`src/rtl/tx_buf_sched.sv`:
```
// tx_buf_sched: arbitrates three frame sources, copies the granted frame
// into the tx PTP buffer, kicks the transmitter and polls for completion.
//
// Ports:
//   bus2ip_clk, bus2ip_rst_n   clock, asynchronous active-low reset
//   req_i[2:0], len_i[26:0]    per-source request and 9-bit octet length
//   grant_o[2:0]               one-hot grant, held for the whole frame
//   word_rd_o, word_idx_o,     frame word fetch from the granted source;
//   word_data_i                data is returned in the same cycle
//   bus_addr_o, bus_wdata_o,   single-cycle bus master (one word per cycle)
//   bus_wr_o, bus_rd_o,
//   bus_rdata_i
//   done_o[2:0], err_o[2:0]    one-cycle completion / error pulses
module tx_buf_sched #(
    parameter logic [31:0] TX_BUF_BADDR = 32'h2000,
    parameter int          GAP_CYCLES   = 16,
    parameter int          POLL_LIMIT   = 1024
) (
    input  logic        bus2ip_clk,
    input  logic        bus2ip_rst_n,
    input  logic [2:0]  req_i,
    input  logic [26:0] len_i,
    output logic [2:0]  grant_o,
    output logic        word_rd_o,
    output logic [6:0]  word_idx_o,
    input  logic [31:0] word_data_i,
    output logic [31:0] bus_addr_o,
    output logic [31:0] bus_wdata_o,
    output logic        bus_wr_o,
    output logic        bus_rd_o,
    input  logic [31:0] bus_rdata_i,
    output logic [2:0]  done_o,
    output logic [2:0]  err_o
);

    localparam logic [2:0] S_IDLE = 3'd0;
    localparam logic [2:0] S_ARB  = 3'd1;
    localparam logic [2:0] S_COPY = 3'd2;
    localparam logic [2:0] S_KICK = 3'd3;
    localparam logic [2:0] S_POLL = 3'd4;
    localparam logic [2:0] S_GAP  = 3'd5;

    localparam int GW = $clog2(GAP_CYCLES + 128) + 1;
    localparam int PW = $clog2(POLL_LIMIT + 1) + 1;

    localparam logic [31:0]   CTRL_ADDR = TX_BUF_BADDR + 32'h200;
    localparam logic [GW-1:0] GAP_LD    = GW'(GAP_CYCLES - 1);
    localparam logic [PW-1:0] POLL_LAST = PW'(POLL_LIMIT - 1);

    logic [2:0]    state_q, state_d;
    logic [2:0]    grant_q, grant_d;
    logic [8:0]    len_q, len_d;
    logic [6:0]    idx_q, idx_d;
    logic [PW-1:0] poll_q, poll_d;
    logic [GW-1:0] gap_q, gap_d;
    // 0: source 1 wins the next 1-vs-2 tie, 1: source 2 wins it
    logic          rr_q, rr_d;

    logic [6:0] nw;
    logic       len_bad;
    logic       copy_act;
    logic       poll_done;
    logic       poll_tmo;
    logic [2:0] pick;
    logic [8:0] pick_len;
    logic       unused_rdata;

    assign nw       = 7'(({1'b0, len_q} + 10'd3) >> 2);
    assign len_bad  = (len_q == 9'd0) || (len_q > 9'd508);
    assign copy_act = (state_q == S_COPY) && !len_bad;

    // The first poll read is never trusted: the kick may not have
    // propagated yet, so completion needs at least a second read.
    assign poll_done = (state_q == S_POLL) && !bus_rdata_i[15]
                       && (poll_q != '0);
    assign poll_tmo  = (state_q == S_POLL) && (poll_q == POLL_LAST)
                       && !poll_done;

    assign unused_rdata = ^{bus_rdata_i[31:16], bus_rdata_i[14:0]};

    assign grant_o = grant_q;

    always_comb begin
        pick = 3'b000;
        if (req_i[0]) begin
            pick = 3'b001;
        end else if (req_i[1] && req_i[2]) begin
            pick = rr_q ? 3'b100 : 3'b010;
        end else if (req_i[1]) begin
            pick = 3'b010;
        end else if (req_i[2]) begin
            pick = 3'b100;
        end
    end

    always_comb begin
        pick_len = len_i[8:0];
        if (pick[1]) pick_len = len_i[17:9];
        if (pick[2]) pick_len = len_i[26:18];
    end

    always_comb begin
        state_d = state_q;
        grant_d = grant_q;
        len_d   = len_q;
        idx_d   = idx_q;
        poll_d  = poll_q;
        gap_d   = gap_q;
        rr_d    = rr_q;
        unique case (state_q)
            S_IDLE: begin
                if (|req_i) state_d = S_ARB;
            end
            S_ARB: begin
                if (|req_i) begin
                    grant_d = pick;
                    len_d   = pick_len;
                    idx_d   = 7'd0;
                    state_d = S_COPY;
                    if (pick[1]) rr_d = 1'b1;
                    if (pick[2]) rr_d = 1'b0;
                end else begin
                    state_d = S_IDLE;
                end
            end
            S_COPY: begin
                // A bad length spends this single cycle reporting the
                // error with grant still up, then goes straight to GAP.
                if (len_bad) begin
                    state_d = S_GAP;
                    grant_d = 3'b000;
                    gap_d   = GAP_LD;
                end else if (idx_q == nw - 7'd1) begin
                    state_d = S_KICK;
                end else begin
                    idx_d = idx_q + 7'd1;
                end
            end
            S_KICK: begin
                state_d = S_POLL;
                poll_d  = '0;
            end
            S_POLL: begin
                if (poll_done || poll_tmo) begin
                    state_d = S_GAP;
                    grant_d = 3'b000;
                    gap_d   = GAP_LD + GW'(nw);
                end else begin
                    poll_d = poll_q + PW'(1);
                end
            end
            S_GAP: begin
                if (gap_q == '0) begin
                    state_d = S_IDLE;
                end else begin
                    gap_d = gap_q - GW'(1);
                end
            end
            default: begin
                state_d = S_IDLE;
            end
        endcase
    end

    always_comb begin
        word_rd_o   = 1'b0;
        word_idx_o  = 7'd0;
        bus_wr_o    = 1'b0;
        bus_rd_o    = 1'b0;
        bus_addr_o  = 32'd0;
        bus_wdata_o = 32'd0;
        done_o      = 3'b000;
        err_o       = 3'b000;
        if (copy_act) begin
            word_rd_o   = 1'b1;
            word_idx_o  = idx_q;
            bus_wr_o    = 1'b1;
            bus_addr_o  = TX_BUF_BADDR + {23'd0, idx_q, 2'b00};
            bus_wdata_o = word_data_i;
        end
        if (state_q == S_KICK) begin
            bus_wr_o    = 1'b1;
            bus_addr_o  = CTRL_ADDR;
            bus_wdata_o = {16'd0, 1'b1, 6'd0, len_q};
        end
        if (state_q == S_POLL) begin
            bus_rd_o   = 1'b1;
            bus_addr_o = CTRL_ADDR;
        end
        if ((state_q == S_COPY) && len_bad) err_o = grant_q;
        if (poll_done) done_o = grant_q;
        if (poll_tmo) err_o = grant_q;
    end

    always_ff @(posedge bus2ip_clk or negedge bus2ip_rst_n) begin
        if (!bus2ip_rst_n) begin
            state_q <= S_IDLE;
            grant_q <= 3'b000;
            len_q   <= 9'd0;
            idx_q   <= 7'd0;
            poll_q  <= '0;
            gap_q   <= '0;
            rr_q    <= 1'b0;
        end else begin
            state_q <= state_d;
            grant_q <= grant_d;
            len_q   <= len_d;
            idx_q   <= idx_d;
            poll_q  <= poll_d;
            gap_q   <= gap_d;
            rr_q    <= rr_d;
        end
    end

endmodule

```
`config.mk`:
```
export PLATFORM = ihp-sg13g2
export DESIGN_NAME = tx_buf_sched
export DESIGN_NICKNAME = d
export VERILOG_FILES = /design/src/rtl/tx_buf_sched.sv
export SDC_FILE = /design/constraint.sdc
export NUM_CORES = 1
export LEC_CHECK = 0
export ABC_AREA = 1
export ABC_CLOCK_PERIOD_IN_PS = 3200
export BUFFER_PORTS_ARGS = -buffer_cell sg13g2_buf_4
export CORE_MARGIN = 25
export CORE_UTILIZATION = 34
export CTS_CLUSTER_SIZE = 8
export DETAILED_ROUTE_END_ITERATION = 10
export PLACE_DENSITY_LB_ADDON = 0.2
export SLEW_MARGIN = 20
export SYNTH_ARGS = -nofsm -noshare
export SYNTH_HDL_FRONTEND = slang
export SYNTH_SLANG_ARGS = --single-unit
```
`constraint.sdc`:
```
create_clock -name bus2ip_clk -period 3.2 [get_ports bus2ip_clk]
set_input_delay 0.16 -clock bus2ip_clk [delete_from_list [all_inputs] [get_ports bus2ip_clk]]
set_output_delay 0.16 -clock bus2ip_clk [all_outputs]
set_load 0.005 [all_outputs]
```
==> results of run 1 <==
## logic make-up after synthesis
logic type	Yosys count	share of synthesized area
AND/OR/NAND/NOR	253	0.350
buffers and inverters	112	0.121
other	1	0.00121
flip-flops	44	0.360
AO/OA/AOI/OAI	88	0.136
XOR/XNOR	13	0.0315
## final cells by class
| class | count | area (um2) | area share |
|---|---|---|---|
| repair buffers | 149 | 1980 | 0.251 |
| multi-input cells | 354 | 3100 | 0.393 |
| flip-flops and latches | 44 | 2160 | 0.273 |
| clock inverters | 4 | 21.8 | 0.00275 |
| tie cells | 23 | 167 | 0.0211 |
| inverters | 63 | 343 | 0.0434 |
| clock buffers | 9 | 131 | 0.0165 |
## worst min-delay path by stage
stage	startpoint	to	slack, ns	depth (start not counted)
after floorplan	bus2ip_rst_n	gap_q[0]	0.26	0
after global placement	gap_q[8]	gap_q[8]	0.28	2
after detailed placement	gap_q[2]	gap_q[2]	0.28	2
after CTS	req_i[0]	grant_o[0]	0.10	3
after global routing	bus2ip_rst_n	idx_q[0]	0.09	1
final	bus2ip_rst_n	idx_q[0]	0.12	1
## cell usage after synthesis
master	n	area (um2)
nor2_2	8	87.1
nor3_2	2	32.7
or2_1	1	9.07
xnor2_1	10	145
a21oi_1	22	200
tielo	1	7.26
buf_8	1	23.6
nand2_1	97	704
nor4_1	1	10.9
inv_1	63	343
and2_1	1	9.07
a21o_1	2	25.4
dfrbpq_1	44	2160
nand3b_1	3	38.1
buf_2	7	63.5
nand3_1	30	272
nor3_1	12	109
nor2b_1	27	245
o21ai_1	61	553
nor2_1	42	305
xor2_1	3	43.5
a22oi_1	2	21.7
nand4_1	3	32.7
nand2_2	6	65.3
buf_1	41	298
nand2b_1	20	181
a221oi_1	1	14.5
## flip-flops by register name, indices dropped and copies added, names as in the netlist
signal and count:
gap_q 9, grant_o 3, idx_q 7, len_q 9
poll_q 12, rr_q 1, state_q 3
## layer usage
layer,vias to the layer above,wire length (um),GRT usage
Metal1,1864,-,-
Metal2,1514,10000,0.187
Metal3,43,5920,0.0924
Metal4,0,215,0
Metal5,-,0,0
## power by group through the flow
stage	clock, W	sequential, W	combinational [W]
detailed placement	0	0.00107	0.00110
global placement	0	0.00107	0.00109
floorplan	0	0.00104	0.000717
CTS	0.000241	0.00106	0.00110
finish	0.000232	0.00106	0.00109
global route	0.000264	0.00108	0.00124
## metrics by stage
step,cells,cell area (um2),util,setup WS [ns],power [W]
6_report,646,7900,0.466,1.18,0.00239
5_1_grt,646,7900,0.466,0.907,0.00258
4_1_cts,646,7900,0.466,1.15,0.00241
3_5_place_dp,633,7750,0.457,1.16,0.00217
3_3_place_gp,633,7750,0.457,1.20,0.00216
2_1_floorplan,533,6150,-,1.70,0.00176
## worst max-delay path: cells and delay by family (launching register included)
kind	cells	cell delay (ns)
AND/OR/NAND/NOR	5	0.80
buffers and inverters	3	0.48
AO/OA/AOI/OAI	3	0.37
flip-flops	1	0.23
==> run metrics, run 1 <==
Setup Crit Path Kind=flip-flop to flip-flop; Pre-antenna DRT Iters=4; largest net degree at the start of global routing=9; DR DRC count=0; ratio of cells with drive above 1 in the final layout=0.231; global-route wire length before repair=25200 um; CTS-repair resized insts=0; Slew Viols, Final=0; Port Buffers=124; Slew @ Worst Pin=0.351 ns; Flop pwr share=0.445; critical path startpoint=state_q[2]; Worst path slowest cell=nor2b_1; Nets=740; #FFs+latches synth=44; hold_ws=0.120 ns; num rows=34; H-Tree Depth=3; Synth Cell Area=5990 um2; worst r2r src=state_q[2]; Die Ht=183 um; Worst slew margin=0.860; Worst Skew=0.00333 ns; number of global-route vias before repair=3640; initial core utilization=0.353; CTS Buffer Depth=2; CTS tree=built; Psw=0.000847 W; Int Power=0.00154 W; # Post-CTS Setup Buffers=0; Max Cap Violations=0; Power Dens Cells=302 nW/um2; Reg clk slew, reported paths=0.05 ns; status=completed; RSZ-0062 raised after global routing=false; First DRT Iteration DRCs=129; Gate power share=0.457; Ys Warns=1; total wire length=16200 um; commonest non-fill, non-tap cell in the layout=buf_4; final setup violation count=0; die width=183 um; Layout fillers=1062; final hold vios=0; CP dominant cell by count=inv_1; Critical Path Sink=poll_q[6]; root buf cell=buf_4; part of the cycle the worst path needs=0.632; area grow syn2layout=31.8%; Hold Buf Count CTS=0; GRT Util Overall=0.0670; I/O Pins=179; DR vias/cell=5.30; Vias=3421; Period minus WS final=2.02 ns; most frequent cells in the layout=buf_4 (133), nand2_1 (97), inv_1 (67), o21ai_1 (61), dfrbpq_1 (44); Inserted Clock Buffers=9; flop2flop setup slack=1.18 ns; clock group share of total power=0.097; CP Cell Sequence=inv_1, nor3_2, inv_1, nor2_1, o21ai_1, nand3_1, nand2_2, nor2b_1, inv_1, a21oi_1, o21ai_1; Synth Area per Inst=11.7 um2; Antenna diodes=0; sw frac=0.355; sequential-to-total area share from yosys stat=0.360; VDD IR-drop max=4.09 mV; Achievable Freq=495 MHz; Hold Crit Class=input port to async pin; post-synthesis cell count=511; kind of capture point of the worst setup path=flip-flop; die area=33400 um2; GPL Wtd Cong=0.532; TritonCTS Sinks=44; Distinct cells, synth=27; hpwl dp=14200 um; Skew-Pair Late Insertion Delay=0.23 ns; Worst Path Arrival=2.14 ns; CP Max Fanout=8; Core ar.=17000 um2; CP peak stage delay=0.30 ns; grt ovf=0; initial antenna violation count=0; ANT nets after route=0; r2r endpoint=poll_q[6]; final setup TNS=0 ns; Pleak=612 nW; number of tapcells=0; Req. time, crit path=3.31 ns; R2R cell count=11; max-fanout violation count=0; crit start category=flip-flop; WL/cell=25.0 um
Power figures use the tool's default switching activity.
==> inputs of run 2 (changes only) <==
ABC_CLOCK_PERIOD_IN_PS = 1950   (was 3200)
clock period = 1.95 ns   (was 3.2 ns; I/O delays follow)
==> run 2 against run 1 <==
Effect of this change: hold slack got worse by 0.069 ns; fmax rose by 14%; setup slack got worse by 1.0 ns; utilization rose by 0.58 points; critical path depth rose by 4; via count rose by 4.1%; global-route usage rose by 0.070 points; largest power group unchanged; highest routed layer unchanged.
==> run metrics, run 2 (synthesized netlist as in run 1, its figures left out) <==
Worst slew margin=0.861; CTS tree=built; die area=33400 um2; CP Max Fanout=8; Nets=750; number of global-route vias before repair=3686; Worst Hold Endpoint=grant_o[0]; max-fanout violation count=0; WL/cell=25.4 um; Pleak=604 nW; commonest non-fill, non-tap cell in the layout=buf_4; Worst Skew=0.00293 ns; Achievable Freq=565 MHz; Req. time, crit path=2.05 ns; die width=183 um; Largest Register=poll_q; total wire length=16700 um; ANT nets after route=0; Setup WS pre-CTS=0.139 ns; Port Buffers=124; Power Dens Cells=500 nW/um2; Worst Hold Depth=3; VDD IR-drop max=5.59 mV; hold_ws=0.0510 ns; status=completed; Die Ht=183 um; most frequent cells in the layout=buf_4 (133), nand2_1 (97), inv_1 (67), o21ai_1 (61), dfrbpq_1 (44); Antenna diodes=0; global-route wire length before repair=25500 um; First DRT Iteration DRCs=177; root buf cell=buf_4; Hold Startpoint=req_i[0]; Hold Crit Class=input port to flip-flop; final hold vios=0; ratio of cells with drive above 1 in the final layout=0.242; DR DRC count=0; H-Tree Depth=3; grt ovf=0; Layout fillers=1068; Placed Cells=636; Hold Buf Count CTS=0; Util after Layout=0.472; Max Cap Violations=0; Largest register FFs=12; I/O Pins=179; hpwl dp=14300 um; r2r endpoint=gap_q[0]; DR vias/cell=5.43; initial antenna violation count=0; crit start category=flip-flop; area grow syn2layout=33.5%; kind of capture point of the worst setup path=flip-flop; GPL Wtd Cong=0.532; part of the cycle the worst path needs=0.908; Setup Crit Path Kind=flip-flop to flip-flop; Worst Path Arrival=1.87 ns; CTS Buffer Depth=2; Pre-antenna DRT Iters=4; final setup TNS=0 ns; largest net degree at the start of global routing=9; worst r2r src=poll_q[0]; Largest regs=poll_q (12), gap_q (9), len_q (9); Slew Viols, Final=0; Reg clk slew, reported paths=0.05 ns; Post-Layout Cell Count=656; Slew @ Worst Pin=0.348 ns; flop2flop setup slack=0.18 ns; num rows=34; final setup violation count=0; TritonCTS Sinks=44; Inserted Clock Buffers=9; number of tapcells=0; Vias=3562; R2R cell count=15; GRT Util Overall=0.0677; Final WS setup=0.179 ns; Core ar.=17000 um2; Period minus WS final=1.77 ns; Skew-Pair Late Insertion Delay=0.23 ns; initial core utilization=0.353
## run 2: cell count changes in the layout (fill, tap and decap cells not counted), sizes merged
cell	before	now
buf	158	168
## run 2: worst max path at each step
stage                     startpoint               to  slack, ns  cells past startpoint
after CTS                   len_q[3]  bus_wdata_o[18]       0.08                     12
after detailed placement   poll_q[1]         gap_q[1]       0.14                     15
after floorplan            poll_q[0]         gap_q[6]       0.45                     15
after global placement      len_q[1]         idx_q[1]       0.18                     15
after global routing        len_q[3]  bus_wdata_o[14]     -0.006                     12
final                      poll_q[0]         gap_q[0]       0.18                     15
## run 2: per-stage QoR
| stage | total power (W) | area, um2 |
|---|---|---|
| 2_1_floorplan | 0.00289 | 6150 |
| 3_3_place_gp | 0.00355 | 7780 |
| 3_5_place_dp | 0.00360 | 7780 |
| 4_1_cts | 0.00400 | 7940 |
| 5_1_grt | 0.00432 | 8000 |
| 6_report | 0.00400 | 8000 |
## run 2: per-layer routing
layer / up-vias / wire length, um / GRT usage
Metal5: - / 0 / 0
Metal4: 0 / 329 / 0
Metal3: 60 / 6250 / 0.0924
Metal1: 1893 / - / -
Metal2: 1609 / 10100 / 0.190
## run 2: final cells by class
cell class / instances / area [um2] / area share
Clock buffer: 9 / 131 / 0.0163
Clock inverter: 4 / 21.8 / 0.00272
Inverter: 63 / 343 / 0.0429
Multi-Input combinational cell: 354 / 3120 / 0.390
Sequential cell: 44 / 2160 / 0.269
Tie cell: 23 / 167 / 0.0209
Timing Repair Buffer: 159 / 2070 / 0.258
## run 2: worst max-delay path, stage by stage (launching register included)
cell and delay (ns):
dfrbpq_1 0.22, nand3_1 0.15, nor2_2 0.11, nand2_2 0.07
nor2_2 0.08, nand2_2 0.07, nor2_2 0.09, nand2_2 0.07
nor2_2 0.09, nand3_1 0.12, nand2_2 0.06, nor2_2 0.06
nor2_2 0.12, nand2_2 0.10, buf_2 0.13, o21ai_1 0.11
## run 2: where the power goes
part           switching, W  internal (W)  total [W]
clock              0.000210      0.000176   0.000387
sequential         0.000140       0.00161    0.00175
combinational       0.00110      0.000774    0.00187
## run 2: timing repair
item	CTS	global route
endpoints found under the setup margin	14	47
setup buffers	1	6
pin swaps	1	5
gates resized for setup	0	7
==> inputs of run 3 (changes only) <==
ABC_CLOCK_PERIOD_IN_PS = 2100   (was 1950)
CTS_BUF_LIST = sg13g2_buf_8   (was not set)
clock period = 2.1 ns   (was 1.95 ns; I/O delays follow)
==> run 3 against run 2 <==
Effect of this change: non-clock buffer count is 7 lower; final cell count is 1.1% lower; wire length decreased by 3.6%; largest power group unchanged; highest routed layer unchanged; clock power is 42% higher; sequential share of layout area about the same.
==> run metrics, run 3 (synthesized netlist as in run 1, its figures left out) <==
root buf cell=buf_8; hpwl dp=13900 um; flop2flop setup slack=0.31 ns; RSZ-0062 raised after global routing=false; I/O Pins=179; hold_ws=0.126 ns; grt ovf=0; kind of capture point of the worst setup path=primary output; Achievable Freq=543 MHz; Gate power share=0.435; r2r endpoint=gap_q[3]; TritonCTS Sinks=44; Nets=743; Max Cap Violations=0; number of tapcells=0; CP Max Fanout=8; die width=183 um; critical path startpoint=len_q[3]; Pleak=611 nW; Flop pwr share=0.423; ratio of cells with drive above 1 in the final layout=0.231; R2R cell count=14; Critical Path Sink=bus_wdata_o[31]; clock group share of total power=0.143; H-Tree Depth=3; Reg clk slew, reported paths=0.03 ns; Largest register FFs=12; sw frac=0.347; Worst Path Arrival=1.74 ns; Hold Crit Class=input port to flip-flop; CTS Buffer Depth=2; CP Cell Sequence=nand2_1, nor2_2, nand3_1, nor2_1, nand2_1, nand2_1, nor2_2, inv_1, buf_1, buf_1, nor2b_1, buf_4; Largest Register=poll_q; initial antenna violation count=0; GPL Wtd Cong=0.526; Worst Skew=0.00349 ns; Largest regs=poll_q (12), gap_q (9), len_q (9); DR DRC count=0; Slew @ Worst Pin=0.333 ns; Pre-antenna DRT Iters=4; Power Dens Cells=480 nW/um2; GRT Util Overall=0.0666; Port Buffers=124; CTS tree=built; Vias=3441; Period minus WS final=1.84 ns; largest net degree at the start of global routing=9; area grow syn2layout=33.6%; Int Power=0.00251 W; total wire length=16100 um; Util after Layout=0.472; max-fanout violation count=0; Worst path slowest cell=dfrbpq_1; Antenna diodes=0; Die Ht=183 um; initial core utilization=0.353; WL/cell=24.8 um; VDD IR-drop max=5.04 mV; Worst slew margin=0.867; Req. time, crit path=2.00 ns; Hold Buf Count CTS=0; Inserted Clock Buffers=9; Setup WS pre-CTS=0.291 ns; part of the cycle the worst path needs=0.877; ANT nets after route=0; number of global-route vias before repair=3664; die area=33400 um2; global-route wire length before repair=25100 um; final setup violation count=0; CP dominant cell by count=nand2_1; final setup TNS=0 ns; Layout fillers=1056; most frequent cells in the layout=buf_4 (124), nand2_1 (97), inv_1 (67), o21ai_1 (61), dfrbpq_1 (44); Final WS setup=0.259 ns; Slew Viols, Final=0; First DRT Iteration DRCs=217; Psw=0.00133 W; Core ar.=17000 um2; commonest non-fill, non-tap cell in the layout=buf_4; status=completed; Setup Crit Path Kind=flip-flop to primary output; CP peak stage delay=0.20 ns; num rows=34; final hold vios=0; crit start category=flip-flop; Skew-Pair Late Insertion Delay=0.17 ns; DR vias/cell=5.30; worst r2r src=gap_q[0]
==> run 3: cell types whose count changed in the layout (fill, tap and decap cells not counted) <==
cell / before / now
buf_4: 133 / 124
buf_8: 0 / 9
nor2_2: 10 / 8
a21oi_1: 21 / 22
buf_1: 28 / 27
a21oi_2: 1 / 0
nor2_1: 40 / 42
buf_2: 7 / 1
==> run 3: power by group through the flow <==
| stage | Clock [W] | Sequential, W | Combinational (W) |
|---|---|---|---|
| 6_report | 0.000548 | 0.00162 | 0.00167 |
| 5_1_grt | 0.000599 | 0.00165 | 0.00188 |
| 4_1_cts | 0.000557 | 0.00163 | 0.00168 |
| 3_5_place_dp | 0 | 0.00163 | 0.00167 |
| 3_3_place_gp | 0 | 0.00163 | 0.00166 |
| 2_1_floorplan | 0 | 0.00159 | 0.00109 |
==> run 3: how the worst min path moves through the flow <==
stage	start	to	slack, ns	depth (start not counted)
3_3_place_gp	gap_q[8]	gap_q[8]	0.28	2
2_1_floorplan	bus2ip_rst_n	gap_q[0]	0.20	0
3_5_place_dp	gap_q[6]	gap_q[6]	0.28	2
5_1_grt	bus2ip_rst_n	idx_q[0]	0.12	1
6_report	req_i[0]	grant_o[0]	0.13	3
4_1_cts	req_i[0]	grant_o[0]	0.12	3
==> run 3: layout make-up <==
type	instances	area, um2	share of cell area
Clock inverter	4	21.8	0.00272
Sequential cell	44	2160	0.269
Tie cell	23	167	0.0208
Multi-Input combinational cell	354	3100	0.388
Clock buffer	9	212	0.0265
Inverter	63	343	0.0428
Timing Repair Buffer	152	2000	0.250
==> run 3: per-layer routing <==
metal   vias up  wire length [um]  GRT usage  part of all wire
Metal4        0               141          0            0.0088
Metal3       40              6120     0.0932              0.38
Metal5        -                 0          0                 0
Metal1     1877                 -          -                 -
Metal2     1524              9810      0.183              0.61
==> run 3: per-stage QoR <==
stage / power [W] / cells / instance area [um2]
2_1_floorplan: 0.00268 / 533 / 6150
6_report: 0.00385 / 649 / 8010
4_1_cts: 0.00386 / 648 / 8000
5_1_grt: 0.00414 / 649 / 8010
3_3_place_gp: 0.00329 / 635 / 7770
3_5_place_dp: 0.00331 / 635 / 7770
==> run 3: worst max-delay path: cells and delay by family (launching register included) <==
kind	cells	cell delay, ns
AND/OR/NAND/NOR	8	0.82
flip-flops	1	0.20
buffers and inverters	4	0.55
==> run 3: timing repair <==
item	4_1_cts	5_1_grt
gates resized for setup	0	1
setup buffers	0	1
setup endpoints to repair	0	21
